$ cat config.mk
export PLATFORM = asap7
export DESIGN_NAME = alu_op_sequencer
export DESIGN_NICKNAME = d
export VERILOG_FILES = /design/src/rtl/alu_op_sequencer_pkg.sv /design/src/rtl/alu_op_sequencer_addsub.sv /design/src/rtl/alu_op_sequencer.sv
export SDC_FILE = /design/constraint.sdc
export NUM_CORES = 1
export LEC_CHECK = 0
export BUFFER_PORTS_ARGS = -buffer_cell BUFx2_ASAP7_75t_R
export CAP_MARGIN = 20
export CELL_PAD_IN_SITES_DETAIL_PLACEMENT = 1
export CELL_PAD_IN_SITES_GLOBAL_PLACEMENT = 1
export CORE_ASPECT_RATIO = 1.75
export CORE_MARGIN = 1
export CORE_UTILIZATION = 48
export CORNER = BC
export DETAILED_ROUTE_END_ITERATION = 12
export PLACE_DENSITY = 0.85
export SYNTH_ARGS = -nofsm -noshare
export SYNTH_HDL_FRONTEND = slang
export SYNTH_HIERARCHICAL = 1
export SYNTH_MINIMUM_KEEP_SIZE = 0
export SYNTH_SLANG_ARGS = --single-unit
$ cat constraint.sdc
# times in ps, capacitances in fF
create_clock -name clk -period 760 [get_ports clk]
set_clock_uncertainty 20 [all_clocks]
set_input_delay 152 -clock clk [delete_from_list [all_inputs] [get_ports clk]]
set_output_delay 152 -clock clk [all_outputs]
set_load 2 [all_outputs]
$ cat src/rtl/alu_op_sequencer_pkg.sv
// Shared definitions for the ALU operation sequencer: opcodes, FSM encodings
// and the default operand width.
package alu_op_sequencer_pkg;

  localparam int WIDTH_DEFAULT = 8;

  localparam logic [2:0] OP_ADD = 3'b000;
  localparam logic [2:0] OP_SUB = 3'b001;
  localparam logic [2:0] OP_OR  = 3'b010;
  localparam logic [2:0] OP_NOR = 3'b011;
  localparam logic [2:0] OP_MUL = 3'b100;
  localparam logic [2:0] OP_DIV = 3'b101;
  localparam logic [2:0] OP_ILLEGAL_MIN = 3'b110;

  localparam logic [1:0] S_IDLE = 2'd0;
  localparam logic [1:0] S_EXEC = 2'd1;
  localparam logic [1:0] S_DONE = 2'd2;

  function automatic logic is_illegal_op(input logic [2:0] op);
    return op >= OP_ILLEGAL_MIN;
  endfunction

endpackage

$ cat src/rtl/alu_op_sequencer_addsub.sv
// Combinational ripple-carry adder/subtractor; sub inverts y and forces carry-in.
module alu_addsub #(
  parameter int WIDTH = 8
) (
  input  logic [WIDTH-1:0] x,
  input  logic [WIDTH-1:0] y,
  input  logic             sub,
  output logic [WIDTH-1:0] sum,
  output logic             cout
);

  logic [WIDTH:0]   carry_chain;
  logic [WIDTH-1:0] y_eff;

  always_comb begin
    y_eff          = sub ? ~y : y;
    carry_chain    = '0;
    carry_chain[0] = sub;
    sum            = '0;
    for (int i = 0; i < WIDTH; i++) begin
      sum[i]           = x[i] ^ y_eff[i] ^ carry_chain[i];
      carry_chain[i+1] = (x[i] & y_eff[i]) | (carry_chain[i] & (x[i] ^ y_eff[i]));
    end
    cout = carry_chain[WIDTH];
  end

endmodule

$ cat src/rtl/alu_op_sequencer.sv
// Multi-cycle ALU controller: one op in flight, single shared add/sub unit
// used for simple ops, shift-add multiply and restoring divide.
module alu_op_sequencer
  import alu_op_sequencer_pkg::*;
#(
  parameter int WIDTH = WIDTH_DEFAULT
) (
  input  logic                 clk,
  input  logic                 rst_n,
  input  logic                 in_valid,
  output logic                 in_ready,
  input  logic [2:0]           op,
  input  logic [WIDTH-1:0]     a,
  input  logic [WIDTH-1:0]     b,
  output logic                 out_valid,
  input  logic                 out_ready,
  output logic [2*WIDTH-1:0]   result,
  output logic                 carry,
  output logic                 div_by_zero,
  output logic                 illegal_op,
  output logic                 busy
);

  localparam int CW = $clog2(WIDTH + 1);

  logic [1:0]         state;
  logic [2:0]         op_r;
  logic [WIDTH-1:0]   a_r, b_r;
  logic [2*WIDTH-1:0] acc, acc_next;
  logic [CW-1:0]      step;

  logic [WIDTH-1:0]   add_x, add_y, add_sum;
  logic               add_sub, add_cout;

  logic               iterative, last_step;
  logic [2*WIDTH-1:0] simple_result;
  logic               simple_carry, simple_dbz, simple_ill;

  assign iterative = (op_r == OP_MUL) || ((op_r == OP_DIV) && (b_r != '0));
  assign last_step = (step == CW'(WIDTH - 1));
  assign in_ready  = (state == S_IDLE);
  assign out_valid = (state == S_DONE);
  assign busy      = (state != S_IDLE);

  // MUL adds the multiplicand to the accumulator's upper half; DIV trial-subtracts
  // the divisor from the low WIDTH bits of the left-shifted remainder.
  always_comb begin
    add_x   = a_r;
    add_y   = b_r;
    add_sub = (op_r == OP_SUB);
    if (state == S_EXEC && op_r == OP_MUL) begin
      add_x   = acc[2*WIDTH-1:WIDTH];
      add_y   = a_r;
      add_sub = 1'b0;
    end else if (state == S_EXEC && op_r == OP_DIV) begin
      add_x   = acc[2*WIDTH-2:WIDTH-1];
      add_y   = b_r;
      add_sub = 1'b1;
    end
  end

  alu_addsub #(.WIDTH(WIDTH)) u_addsub (
    .x    (add_x),
    .y    (add_y),
    .sub  (add_sub),
    .sum  (add_sum),
    .cout (add_cout)
  );

  // The shifted-out remainder MSB means the trial difference cannot borrow.
  always_comb begin
    acc_next = acc;
    if (op_r == OP_MUL) begin
      if (acc[0])
        acc_next = {add_cout, add_sum, acc[WIDTH-1:1]};
      else
        acc_next = {1'b0, acc[2*WIDTH-1:1]};
    end else if (op_r == OP_DIV) begin
      if (acc[2*WIDTH-1] | add_cout)
        acc_next = {add_sum, acc[WIDTH-2:0], 1'b1};
      else
        acc_next = {acc[2*WIDTH-2:0], 1'b0};
    end
  end

  always_comb begin
    simple_result = '0;
    simple_carry  = 1'b0;
    simple_dbz    = 1'b0;
    simple_ill    = 1'b0;
    case (op_r)
      OP_ADD, OP_SUB: begin
        simple_result = {{WIDTH{1'b0}}, add_sum};
        simple_carry  = add_cout;
      end
      OP_OR:  simple_result = {{WIDTH{1'b0}}, a_r | b_r};
      OP_NOR: simple_result = {{WIDTH{1'b0}}, ~(a_r | b_r)};
      OP_DIV: begin
        simple_result = {a_r, {WIDTH{1'b1}}};
        simple_dbz    = 1'b1;
      end
      default: simple_ill = is_illegal_op(op_r);
    endcase
  end

  always_ff @(posedge clk or negedge rst_n) begin
    if (!rst_n) begin
      state       <= S_IDLE;
      op_r        <= '0;
      a_r         <= '0;
      b_r         <= '0;
      acc         <= '0;
      step        <= '0;
      result      <= '0;
      carry       <= 1'b0;
      div_by_zero <= 1'b0;
      illegal_op  <= 1'b0;
    end else begin
      case (state)
        S_IDLE: begin
          if (in_valid) begin
            op_r  <= op;
            a_r   <= a;
            b_r   <= b;
            acc   <= (op == OP_DIV) ? {{WIDTH{1'b0}}, a} : {{WIDTH{1'b0}}, b};
            step  <= '0;
            state <= S_EXEC;
          end
        end
        S_EXEC: begin
          if (iterative) begin
            acc  <= acc_next;
            step <= step + CW'(1);
            if (last_step) begin
              result      <= acc_next;
              carry       <= 1'b0;
              div_by_zero <= 1'b0;
              illegal_op  <= 1'b0;
              state       <= S_DONE;
            end
          end else begin
            result      <= simple_result;
            carry       <= simple_carry;
            div_by_zero <= simple_dbz;
            illegal_op  <= simple_ill;
            state       <= S_DONE;
          end
        end
        S_DONE: begin
          if (out_ready)
            state <= S_IDLE;
        end
        default: state <= S_IDLE;
      endcase
    end
  end

endmodule

Yosys cells after proc, flatten, opt, wreduce, memory -nomap -nowiden
Index checks and enable logic that the tools add are counted.
W data, S select, Z words.
Storage, ports and cells
  flip-flop bits (word level): 60
  input bits: 23
  output and inout port bits: 22
  logic and storage cells: 117
Cells by class
  add/subtract/negate cells: 1
  magnitude comparators: 1
  eq/ne operators: 14
  muxes and demuxes: 32
  bitwise operators: 44
  reduce and logical (&&, ||, !) cells: 15
Operators with widths (count)
  $mux W16: 8
  $pmux W16 S4: 1
  $mux W8: 5
  $pmux W16 S2: 1
  $and A1 B1 Y1: 16
  $not A8 Y8: 2
  $xor A1 B1 Y1: 16
  $eq A3 B3 Y1 const B: 3
  $mux W1: 9
  $or A1 B1 Y1: 9
  $mux W2: 4
  $mux W4: 2
  $or A8 B8 Y8: 1
  $pmux W4 S2: 1
  $reduce_bool A8 Y1: 1
  $eq A3 B2 Y1 const B: 2
  $pmux W2 S3: 1
  $reduce_and A3 Y1: 2
  $reduce_or A5 Y1: 1
  $add A4 B1 Y4 const B: 1
  $eq A4 B3 Y1 const B: 1
  $ne A2 B1 Y1 const B: 2
  $ne A2 B2 Y1 const B: 2
  $reduce_and A2 Y1: 2
  11 further kinds: 14

Depth between registers and ports, before layout
Gate-level depths: netlist (run 1).
  depth in word-level cells: 28
  depth in mapped cells: 25

Cells and area by module
The synthesis (run 1) kept the hierarchy.
Modules (own cells, without submodules)
  alu_op_sequencer: times used 1, cells each 494, area an instance 63.263 um^2, sequential area each 22.745 um^2
  alu_addsub: times used 1, cells each 30, area an instance 3.820 um^2, sequential area each 0.000 um^2

Worst setup path after synthesis (run 1)
OpenSTA, ideal clock, no wires.
  path type: flip-flop to flip-flop
  start point: register state[1]
  end point: register result[14]
  data arrival time: 515.9 ps
  data required time: 724.7 ps
  setup slack: 208.7 ps
  cell stages (with the launch flop): 25
  buffers on the path: 2
  cell sequence: DFFASRHQNx1 INVx1 OR5x1 BUFx2 BUFx2 OA211x2 AO21x1 NAND2x1 OA21x2 FAx1 FAx1 INVx1 FAx1 INVx1 FAx1 INVx1 FAx1 INVx1 FAx1 FAx1 NOR2x1 AO21x1 AO21x1 OA22x2 OAI21x1
On the way
  elaborated cells on any way between the ends: 52
  classes of those cells: 1 x eq/ne; 12 x mux; 36 x bitwise; 3 x reduce/logical
RTL lines
  start, declared: line alu_op_sequencer.sv:26  | logic [1:0] state;
  start signal, assigned: line alu_op_sequencer.sv:108  | state <= S_IDLE;
  start signal, assigned: line alu_op_sequencer.sv:127  | state <= S_EXEC;
  start signal, assigned: line alu_op_sequencer.sv:139  | state <= S_DONE;
  $eq A2 B1 Y1 (*): line alu_op_sequencer.sv:51, alu_op_sequencer.sv:55
  $logic_and A1 B1 Y1: line alu_op_sequencer.sv:55  | end else if (state == S_EXEC && op_r == OP_DIV) begin
  $mux W8: line alu_op_sequencer.sv:55
  $mux W8 (*): line alu_op_sequencer.sv:51  | if (state == S_EXEC && op_r == OP_MUL) begin
  net add_x[0]: line alu_op_sequencer.sv:32  | logic [WIDTH-1:0] add_x, add_y, add_sum;
  $xor A1 B1 Y1: line alu_op_sequencer_addsub.sv:22  | carry_chain[i+1] = (x[i] & y_eff[i]) | (carry_chain[i] & (x[i] ^ y_eff[i]));
  $and A1 B1 Y1: line alu_op_sequencer_addsub.sv:22
  $or A1 B1 Y1 (*): line alu_op_sequencer_addsub.sv:22
  [10 not listed]
  $and A1 B1 Y1 (*): line alu_op_sequencer_addsub.sv:22
  $or A1 B1 Y1 (*): line alu_op_sequencer_addsub.sv:22
  $xor A1 B1 Y1 (*): line alu_op_sequencer_addsub.sv:21  | sum[i] = x[i] ^ y_eff[i] ^ carry_chain[i];
  net add_sum[7]: line alu_op_sequencer.sv:32
  $mux W16 (*): line alu_op_sequencer.sv:74  | if (acc[0])
  $mux W16 (*): line alu_op_sequencer.sv:73  | if (op_r == OP_MUL) begin
  $mux W16 (*): line alu_op_sequencer.sv:134  | if (last_step) begin
  $mux W16 (*): line alu_op_sequencer.sv:131  | if (iterative) begin
  end signal, assigned: line alu_op_sequencer.sv:135  | result <= acc_next;
  end signal, assigned: line alu_op_sequencer.sv:142  | result <= simple_result;
  end, declared: line alu_op_sequencer.sv:17  | output logic [2*WIDTH-1:0] result,
Mark *: on every way through the listed nets, which the timed path passes. The rest lies on a longest branch. The select of a mux whose other input is x is not followed.
A chain may end at the register's enable or synchronous reset.

Worst setup path after layout (run 1)
  start point: register op_r[2]
  end point: register acc[14]
On the way
  elaborated cells on any way between the ends: 57
  classes of those cells: 4 x eq/ne; 12 x mux; 36 x bitwise; 5 x reduce/logical
RTL lines
  start, declared: line alu_op_sequencer.sv:27  | logic [2:0] op_r;
  start signal, assigned: line alu_op_sequencer.sv:122  | op_r <= op;
  $eq A3 B3 Y1 (*): line alu_op_sequencer.sv:51
  $logic_and A1 B1 Y1 (*): line alu_op_sequencer.sv:51
  $mux W8 (*): line alu_op_sequencer.sv:51
  net add_y[0]: line alu_op_sequencer.sv:32
  $not A8 Y8: line alu_op_sequencer_addsub.sv:16  | y_eff = sub ? ~y : y;
  $mux W8 (*): line alu_op_sequencer_addsub.sv:16
  $xor A1 B1 Y1: line alu_op_sequencer_addsub.sv:22
  $and A1 B1 Y1: line alu_op_sequencer_addsub.sv:22
  [11 not listed]
  $and A1 B1 Y1 (*): line alu_op_sequencer_addsub.sv:22
  $or A1 B1 Y1 (*): line alu_op_sequencer_addsub.sv:22
  $xor A1 B1 Y1 (*): line alu_op_sequencer_addsub.sv:21
  net add_sum[7]: line alu_op_sequencer.sv:32
  $mux W16 (*): line alu_op_sequencer.sv:74
  $mux W16 (*): line alu_op_sequencer.sv:73
  $mux W16 (*): line alu_op_sequencer.sv:131
  $pmux W16 S2 (*): line alu_op_sequencer.sv:119  | case (state)
  end signal, assigned: line alu_op_sequencer.sv:125  | acc <= (op == OP_DIV) ? {{WIDTH{1'b0}}, a} : {{WIDTH{1'b0}}, b};
  end signal, assigned: line alu_op_sequencer.sv:132  | acc <= acc_next;
  end, declared: line alu_op_sequencer.sv:29  | logic [2*WIDTH-1:0] acc, acc_next;
Marked as above.

==> impl_results.md, run 1 <==
* Overall Power at 1.12 mW
* Worst Max-Slew Pin Slew at 257 ps
* Critical Path Fanout Max at 23
* Area delta synth->final at 11.4%
* Diode count at 0
* Kind of critical path: reg -> reg
* Initial DRC Count at 116
* Net Switching at 542 µW
* CTS tree: built
* Total die area at 193 µm²
* TritonCTS Buffers at 9
* CTS H-Tree Depth at 3
* Post-CTS setup buffers at 0
* Clock power frac at 9.4%
* Hold depth at 1
* Drt wl/cell at 2.34 µm
* Leak at 36.8 nW
* DRC at 0
* Clock-pin transition on the worst setup and hold timing paths at 17 ps
* Synth warn at 33
* Routability cong. at 0.580
* Final WL at 1670 µm
* Synth top area share at 33.9%
* CP cell instances: INVx1 -> AND2x2 -> AND3x1 -> AOI21x1 -> NAND2x1 -> OA21x2 -> FAx1 -> FAx1 -> INVx1 -> FAx1 -> INVx1 -> FAx1 -> INVx1 -> FAx1 -> INVx1 -> FAx1 -> FAx1 -> NOR2x1 -> AO21x1 -> AO21x1 -> OA22x2 -> OAI21x1
* Compound-cell area share of the yosys netlist at 31.1%
* Hold Fails Final Rpt at 0
* Normalized max-slew margin at 19.8%
* Root Buffer: BUFx4
* Mapped Area at 67.1 µm²
* Core Area at 137 µm²
* Logic pwr share at 67.0%
* Fin nets at 626
* Main synth FF type: DFFASRHQNx1
* Post-synth top area cell: DFFASRHQNx1
* Ranking of synthesized cells by area: DFFASRHQNx1 (34%), AO21x1 (9.8%), OAI21x1 (5.7%), AND2x2 (4.7%), OA211x2 (4.5%)
* Die Ht at 17.6 µm
* Hold crit path type: reg -> reg
* Design Area, Final at 74.8 µm²
* Starting density of the core at 48.9%
* DP Area at 72.8 µm²
* Vias per cell at 7.11
* Crit start category: flop
* Internal at 579 µW
* Flop and latch count out of synthesis at 60
* Switching part of the total at 48.4%
* WP data required at 771 ps
* RSZ-0062 raised after global routing: false
* Vias in the first global route at 4876
* Cells after DPL at 699
* Cell Rows at 57
* Max Cap Viol at 0
* Port Buffer Count at 44
* Max Fclk at 1450 MHz
* Largest net degree at the start of global routing at 61
* CP Data Arrival Time at 702 ps
* Asr flop ratio synth at 100%
* Gr usage total at 10.9%
* Adder-cell area share of the yosys netlist at 2.13%
* Die extent in x at 10.9 µm
* Slowest stage delay, CP at 88 ps
* Sequential power share at 23.6%
* Simple-Gate Fraction of Synth Area at 20.4%
* Xor/xnor share of the synthesized area at 2.54%
* Number of gates resized after cts at 0
* Post-route ant nets at 0
* Tmin final at 691 ps
* IO Pins at 45
* Final period utilization at 90.9%
* Syn Area/Cell at 0.128 µm²
* Endpoint type of the worst setup path: flop
* Most numerous cell on the critical path: FAx1
* First-pass iteration count of the detailed router at 4
* Leading cell type in the layout, fill and taps excluded: AO21x1
* DP HPWL at 1280 µm
* Max stage delay cell, worst path: FAx1
* Clock Path Buffers at 2
* Vias at 5083
* Slew Limit Fails at 0
* Status: finished clean
* First-pass GRT wire length at 2630 µm
* GRT overflow at 0
* TNS Setup at 0 ps
* Hold-fix buffers, CTS at 0
* Distinct cells, synth at 35
* Seq/Total Area, Yosys at 33.9%
* Main combinational cell family by area after synthesis: compound AO/OA/AOI/OAI gates
* Most frequent cells in the layout: AO21x1 (75), DFFASRHQNx1 (60), TIEHIx1 (60)
* Post-route non-filler standard cell count at 715
* Worst VDD drop at 0.00282 V
* Mapped Cells at 524
* Fillers at 1006
* Share of cells above drive strength 1 at 26.6%
* CTS Sinks at 60
* Worst-Skew Late Latency at 47 ps
* # setup viols final at 0
* Reg2reg path depth at 22
* Pwr Density at 15000 nW/µm²
==> synth_stat cells, drive strengths merged, types with 4 or more instances <==
cell type / instances
BUF: 46
AND4: 10
DFFASRHQN: 60
AOI211: 8
FA: 7
OA21: 15
OA211: 26
OR4: 8
OA22: 8
NAND3: 9
AND3: 19
OAI22: 7
OAI21: 33
NAND2: 14
AOI21: 16
XNOR2: 4
OR3: 24
INV: 63
XOR2: 6
NOR2: 21
AND2: 36
AO21: 76
==> logic make-up after synthesis <==
logic type / after synthesis
compound gates: 192
simple gates: 145
buf+inv: 109
flops: 60
xor+xnor: 10
fa+ha+maj: 7
other cells: 1
==> worst max-delay path, delay by kind of cell, from the launching register on <==
kind,cells,cell delay (ps)
flops,1,70
compound gates,6,105
fa+ha+maj,7,217
simple gates,4,144
buf+inv,5,105
==> sequential cells by signal, summed over array words and instances, names as in the netlist <==
name         flops
a_r              8
step             4
state            2
b_r              8
div_by_zero      1
op_r             3
carry            1
acc             16
illegal_op       1
result          16
==> per-stage QoR <==
stage	worst slack [ps]	utilization (%)	hold WS (ps)
6_report	69.1	54.5	18.7
5_1_grt	46.8	54.5	20.2
4_1_cts	79.6	54.5	18.8
3_5_place_dp	82.1	53.1	18.7
3_3_place_gp	94.8	53.0	18.2
2_1_floorplan	209	-	16.9
==> routing by layer <==
| layer | track usage (%) | wire length, µm | vias to the layer above | part of all wire [%] |
|---|---|---|---|---|
| M1 | - | - | 1866 | - |
| M2 | 20.7 | 521 | 2851 | 31 |
| M3 | 26.7 | 988 | 325 | 59 |
| M4 | 2.02 | 117 | 41 | 7.0 |
| M5 | 2.73 | 45 | 0 | 2.7 |
| M6 | 0 | 0 | 0 | 0 |
| M7 | 0 | 0 | - | 0 |
==> area by class of cell <==
class | count | area [µm²] | share of cell area (%)
multi-input combinational | 354 | 37.7 | 50.4
sequential | 60 | 22.7 | 30.4
timing repair buffer | 48 | 3.62 | 4.84
tap | 114 | 3.32 | 4.45
inverter | 63 | 2.83 | 3.78
tie | 60 | 2.62 | 3.51
clock buffer | 14 | 1.76 | 2.36
clock inverter | 2 | 0.160 | 0.215
==> power groups by stage <==
stage	clock [mW]	sequential [mW]	combinational [mW]
after floorplan	0	0.228	0.700
after detailed placement	0	0.265	0.744
after global placement	0	0.264	0.733
after global routing	0.109	0.268	0.779
after CTS	0.106	0.263	0.747
final	0.106	0.264	0.751
==> final timing paths <==
path                                       start                     to  slack [ps]
setup / recovery             op_r[2]$_DFFE_PN0P_    acc[14]$_DFFE_PN0P_          69
hold / removal             result[7]$_DFFE_PN0P_  result[7]$_DFFE_PN0P_          19
setup reg to reg             op_r[2]$_DFFE_PN0P_    acc[14]$_DFFE_PN0P_          69
hold reg to reg            result[7]$_DFFE_PN0P_  result[7]$_DFFE_PN0P_          19
max in group asynchronous                  rst_n     acc[0]$_DFFE_PN0P_         544
min in group asynchronous                  rst_n  result[9]$_DFFE_PN0P_         107
Note: power is estimated with default switching activity, not from simulation.
==> inputs of run 2 (changes only) <==
--- a/config.mk
+++ b/config.mk
@@ -11,10 +11,11 @@
 export CELL_PAD_IN_SITES_GLOBAL_PLACEMENT = 1
 export CORE_ASPECT_RATIO = 1.75
 export CORE_MARGIN = 1
-export CORE_UTILIZATION = 48
+export CORE_UTILIZATION = 41
 export CORNER = BC
 export DETAILED_ROUTE_END_ITERATION = 12
-export PLACE_DENSITY = 0.85
+export PLACE_DENSITY = 0.75
+export RECOVER_POWER = 100
 export SYNTH_ARGS = -nofsm -noshare
 export SYNTH_HDL_FRONTEND = slang
 export SYNTH_HIERARCHICAL = 1
==> impl_results.md, run 2 (same netlist as run 1, synthesis figures left out) <==
* Leading cell type in the layout, fill and taps excluded: AO21x1
* # setup viols final at 0 (unchanged)
* Pwr Density at 14800 nW/µm² (-1.4%)
* Fillers at 1121 (+11%)
* Post-CTS setup buffers at 0 (unchanged)
* Vias per cell at 7.06 (-0.68%)
* Worst Max-Slew Pin Slew at 216 ps (-40.6 ps)
* DRC at 0 (unchanged)
* Routability cong. at 0.569 (-1.9%)
* Crit start category: flop
* Gr usage total at 9.83% (-1.1 points)
* Starting density of the core at 41.7% (-7.2 points)
* Drt wl/cell at 2.39 µm (+2.1%)
* Initial DRC Count at 140 (+21%)
* CTS H-Tree Depth at 3 (unchanged)
* Critical Path Fanout Max at 23 (unchanged)
* Worst-Skew Late Latency at 48 ps (about the same)
* Endpoint type of the worst setup path: flop
* Clock-pin transition on the worst setup and hold timing paths at 16 ps (about the same)
* TNS Setup at 0 ps (unchanged)
* Max Cap Viol at 0 (unchanged)
* Normalized max-slew margin at 32.5% (+13 points)
* Kind of critical path: reg -> reg
* Grt peak-use layer: M3
* Worst VDD drop at 0.00277 V (-1.8%)
* GR Util M3 at 23.8% (-2.9 points)
* Number of gates resized after cts at 0 (unchanged)
* Hold crit path type: reg -> reg
* IO Pins at 45 (unchanged)
* Die extent in x at 11.7 µm (+6.7%)
* Status: finished clean
* Vias at 5133 (+0.98%)
* Most frequent cells in the layout: AO21x1 (75), INVx1 (60), DFFASRHQNx1 (60), TIEHIx1 (60), BUFx2 (52)
* First-pass iteration count of the detailed router at 3 (-1)
* DP HPWL at 1320 µm (+3.3%)
* TritonCTS Buffers at 9 (unchanged)
* Largest net degree at the start of global routing at 61 (unchanged)
* CTS tree: built
* Final WL at 1740 µm (+3.8%)
* Die Ht at 18.9 µm (+7.3%)
* Final period utilization at 90.9% (about the same)
* Area delta synth->final at 11.5% (about the same)
* Leak at 36.4 nW (-1.0%)
* Post-route ant nets at 0 (unchanged)
* Fin nets at 628 (+0.32%)
* Core Area at 161 µm² (+17%)
* CP Data Arrival Time at 703 ps (about the same)
* Vias in the first global route at 4785 (-1.9%)
* First-pass GRT wire length at 2670 µm (+1.4%)
* WP data required at 772 ps (about the same)
* Port Buffer Count at 44 (unchanged)
* DP Area at 73.3 µm² (+0.64%)
* Share of cells above drive strength 1 at 26.7% (+0.078 points)
* GRT overflow at 0 (unchanged)
* GR Util M4 at 2.22% (+0.20 points)
* Total die area at 221 µm² (+14%)
* Tmin final at 691 ps (+0.128 ps)
* Root Buffer: BUFx4
* Clock Path Buffers at 2 (unchanged)
* CTS Sinks at 60 (unchanged)
* RSZ-0062 raised after global routing: false
* Diode count at 0 (unchanged)
* Biggest regs: acc (16), result (16)
* M2 usage at 18.4% (-2.3 points)
* Max Fclk at 1450 MHz (about the same)
* Design Area, Final at 74.8 µm² (about the same)
* Hold-fix buffers, CTS at 0 (unchanged)
* Cell Rows at 62 (+8.8%)
* Hold Fails Final Rpt at 0 (unchanged)
* Slew Limit Fails at 0 (unchanged)
[run 2: area by class of cell]
type,instances,area (µm²),share of cell area [%]
multi-input cells,354,37.7,50.4
flip-flops and latches,60,22.7,30.4
repair buffers,50,3.75,5.01
well taps,124,3.62,4.84
inverters,63,2.81,3.76
tie cells,60,2.62,3.51
clock buffers,15,1.46,1.95
clock inverters,1,0.0875,0.117
[run 2: worst paths after layout]
| path | from | end | slack [ps] | depth (start not counted) |
|---|---|---|---|---|
| min in group asynchronous | rst_n | a_r[4]$_DFFE_PN0P_ | 119 | 1 |
| hold reg to reg | illegal_op$_DFFE_PN0P_ | illegal_op$_DFFE_PN0P_ | 19 | 1 |
| setup / recovery | op_r[2]$_DFFE_PN0P_ | acc[14]$_DFFE_PN0P_ | 69 | 22 |
| hold / removal | illegal_op$_DFFE_PN0P_ | illegal_op$_DFFE_PN0P_ | 19 | 1 |
| max in group asynchronous | rst_n | result[7]$_DFFE_PN0P_ | 548 | 1 |
| setup reg to reg | op_r[2]$_DFFE_PN0P_ | acc[14]$_DFFE_PN0P_ | 69 | 22 |
[run 2: metrics by stage]
step / utilization [%] / power (mW) / setup slack [ps] / hold WS, ps / cells
4_1_cts: 46.5 / 1.10 / 79.1 / 19.5 / 727
3_3_place_gp: 45.5 / 1.00 / 94.8 / 18.3 / 710
2_1_floorplan: - / 0.928 / 209 / 16.9 / 583
5_1_grt: 46.5 / 1.14 / 46.7 / 20.2 / 727
3_5_place_dp: 45.6 / 1.01 / 83.1 / 19.3 / 711
6_report: 46.5 / 1.11 / 69.0 / 19.3 / 727
[run 2: per-layer routing]
layer	vias up	wire, µm
M7	-	0
M6	0	0
M5	0	42
M4	46	91
M3	235	1050
M2	2982	556
M1	1870	-
[run 2: worst max-delay path, stage by stage, from the launching register on]
cell and delay (ps):
DFFASRHQNx1 71, INVx1 49, AND2x2 52, AND3x1 65, AOI21x1 22, NAND2x1 16, OA21x2 20, FAx1 21
FAx1 24, INVx1 14, FAx1 17, INVx1 14, FAx1 19, INVx1 14, FAx1 19, INVx1 14
FAx1 27, FAx1 89, NOR2x1 13, AO21x1 18, AO21x1 14, OA22x2 22, OAI21x1 10
[run 2: power by group]
part / total [mW] / internal [mW] / switching, mW
clock: 0.0861 / 0.0431 / 0.0431
sequential: 0.255 / 0.181 / 0.0739
combinational: 0.765 / 0.341 / 0.424
total: 1.11 / 0.565 / 0.541
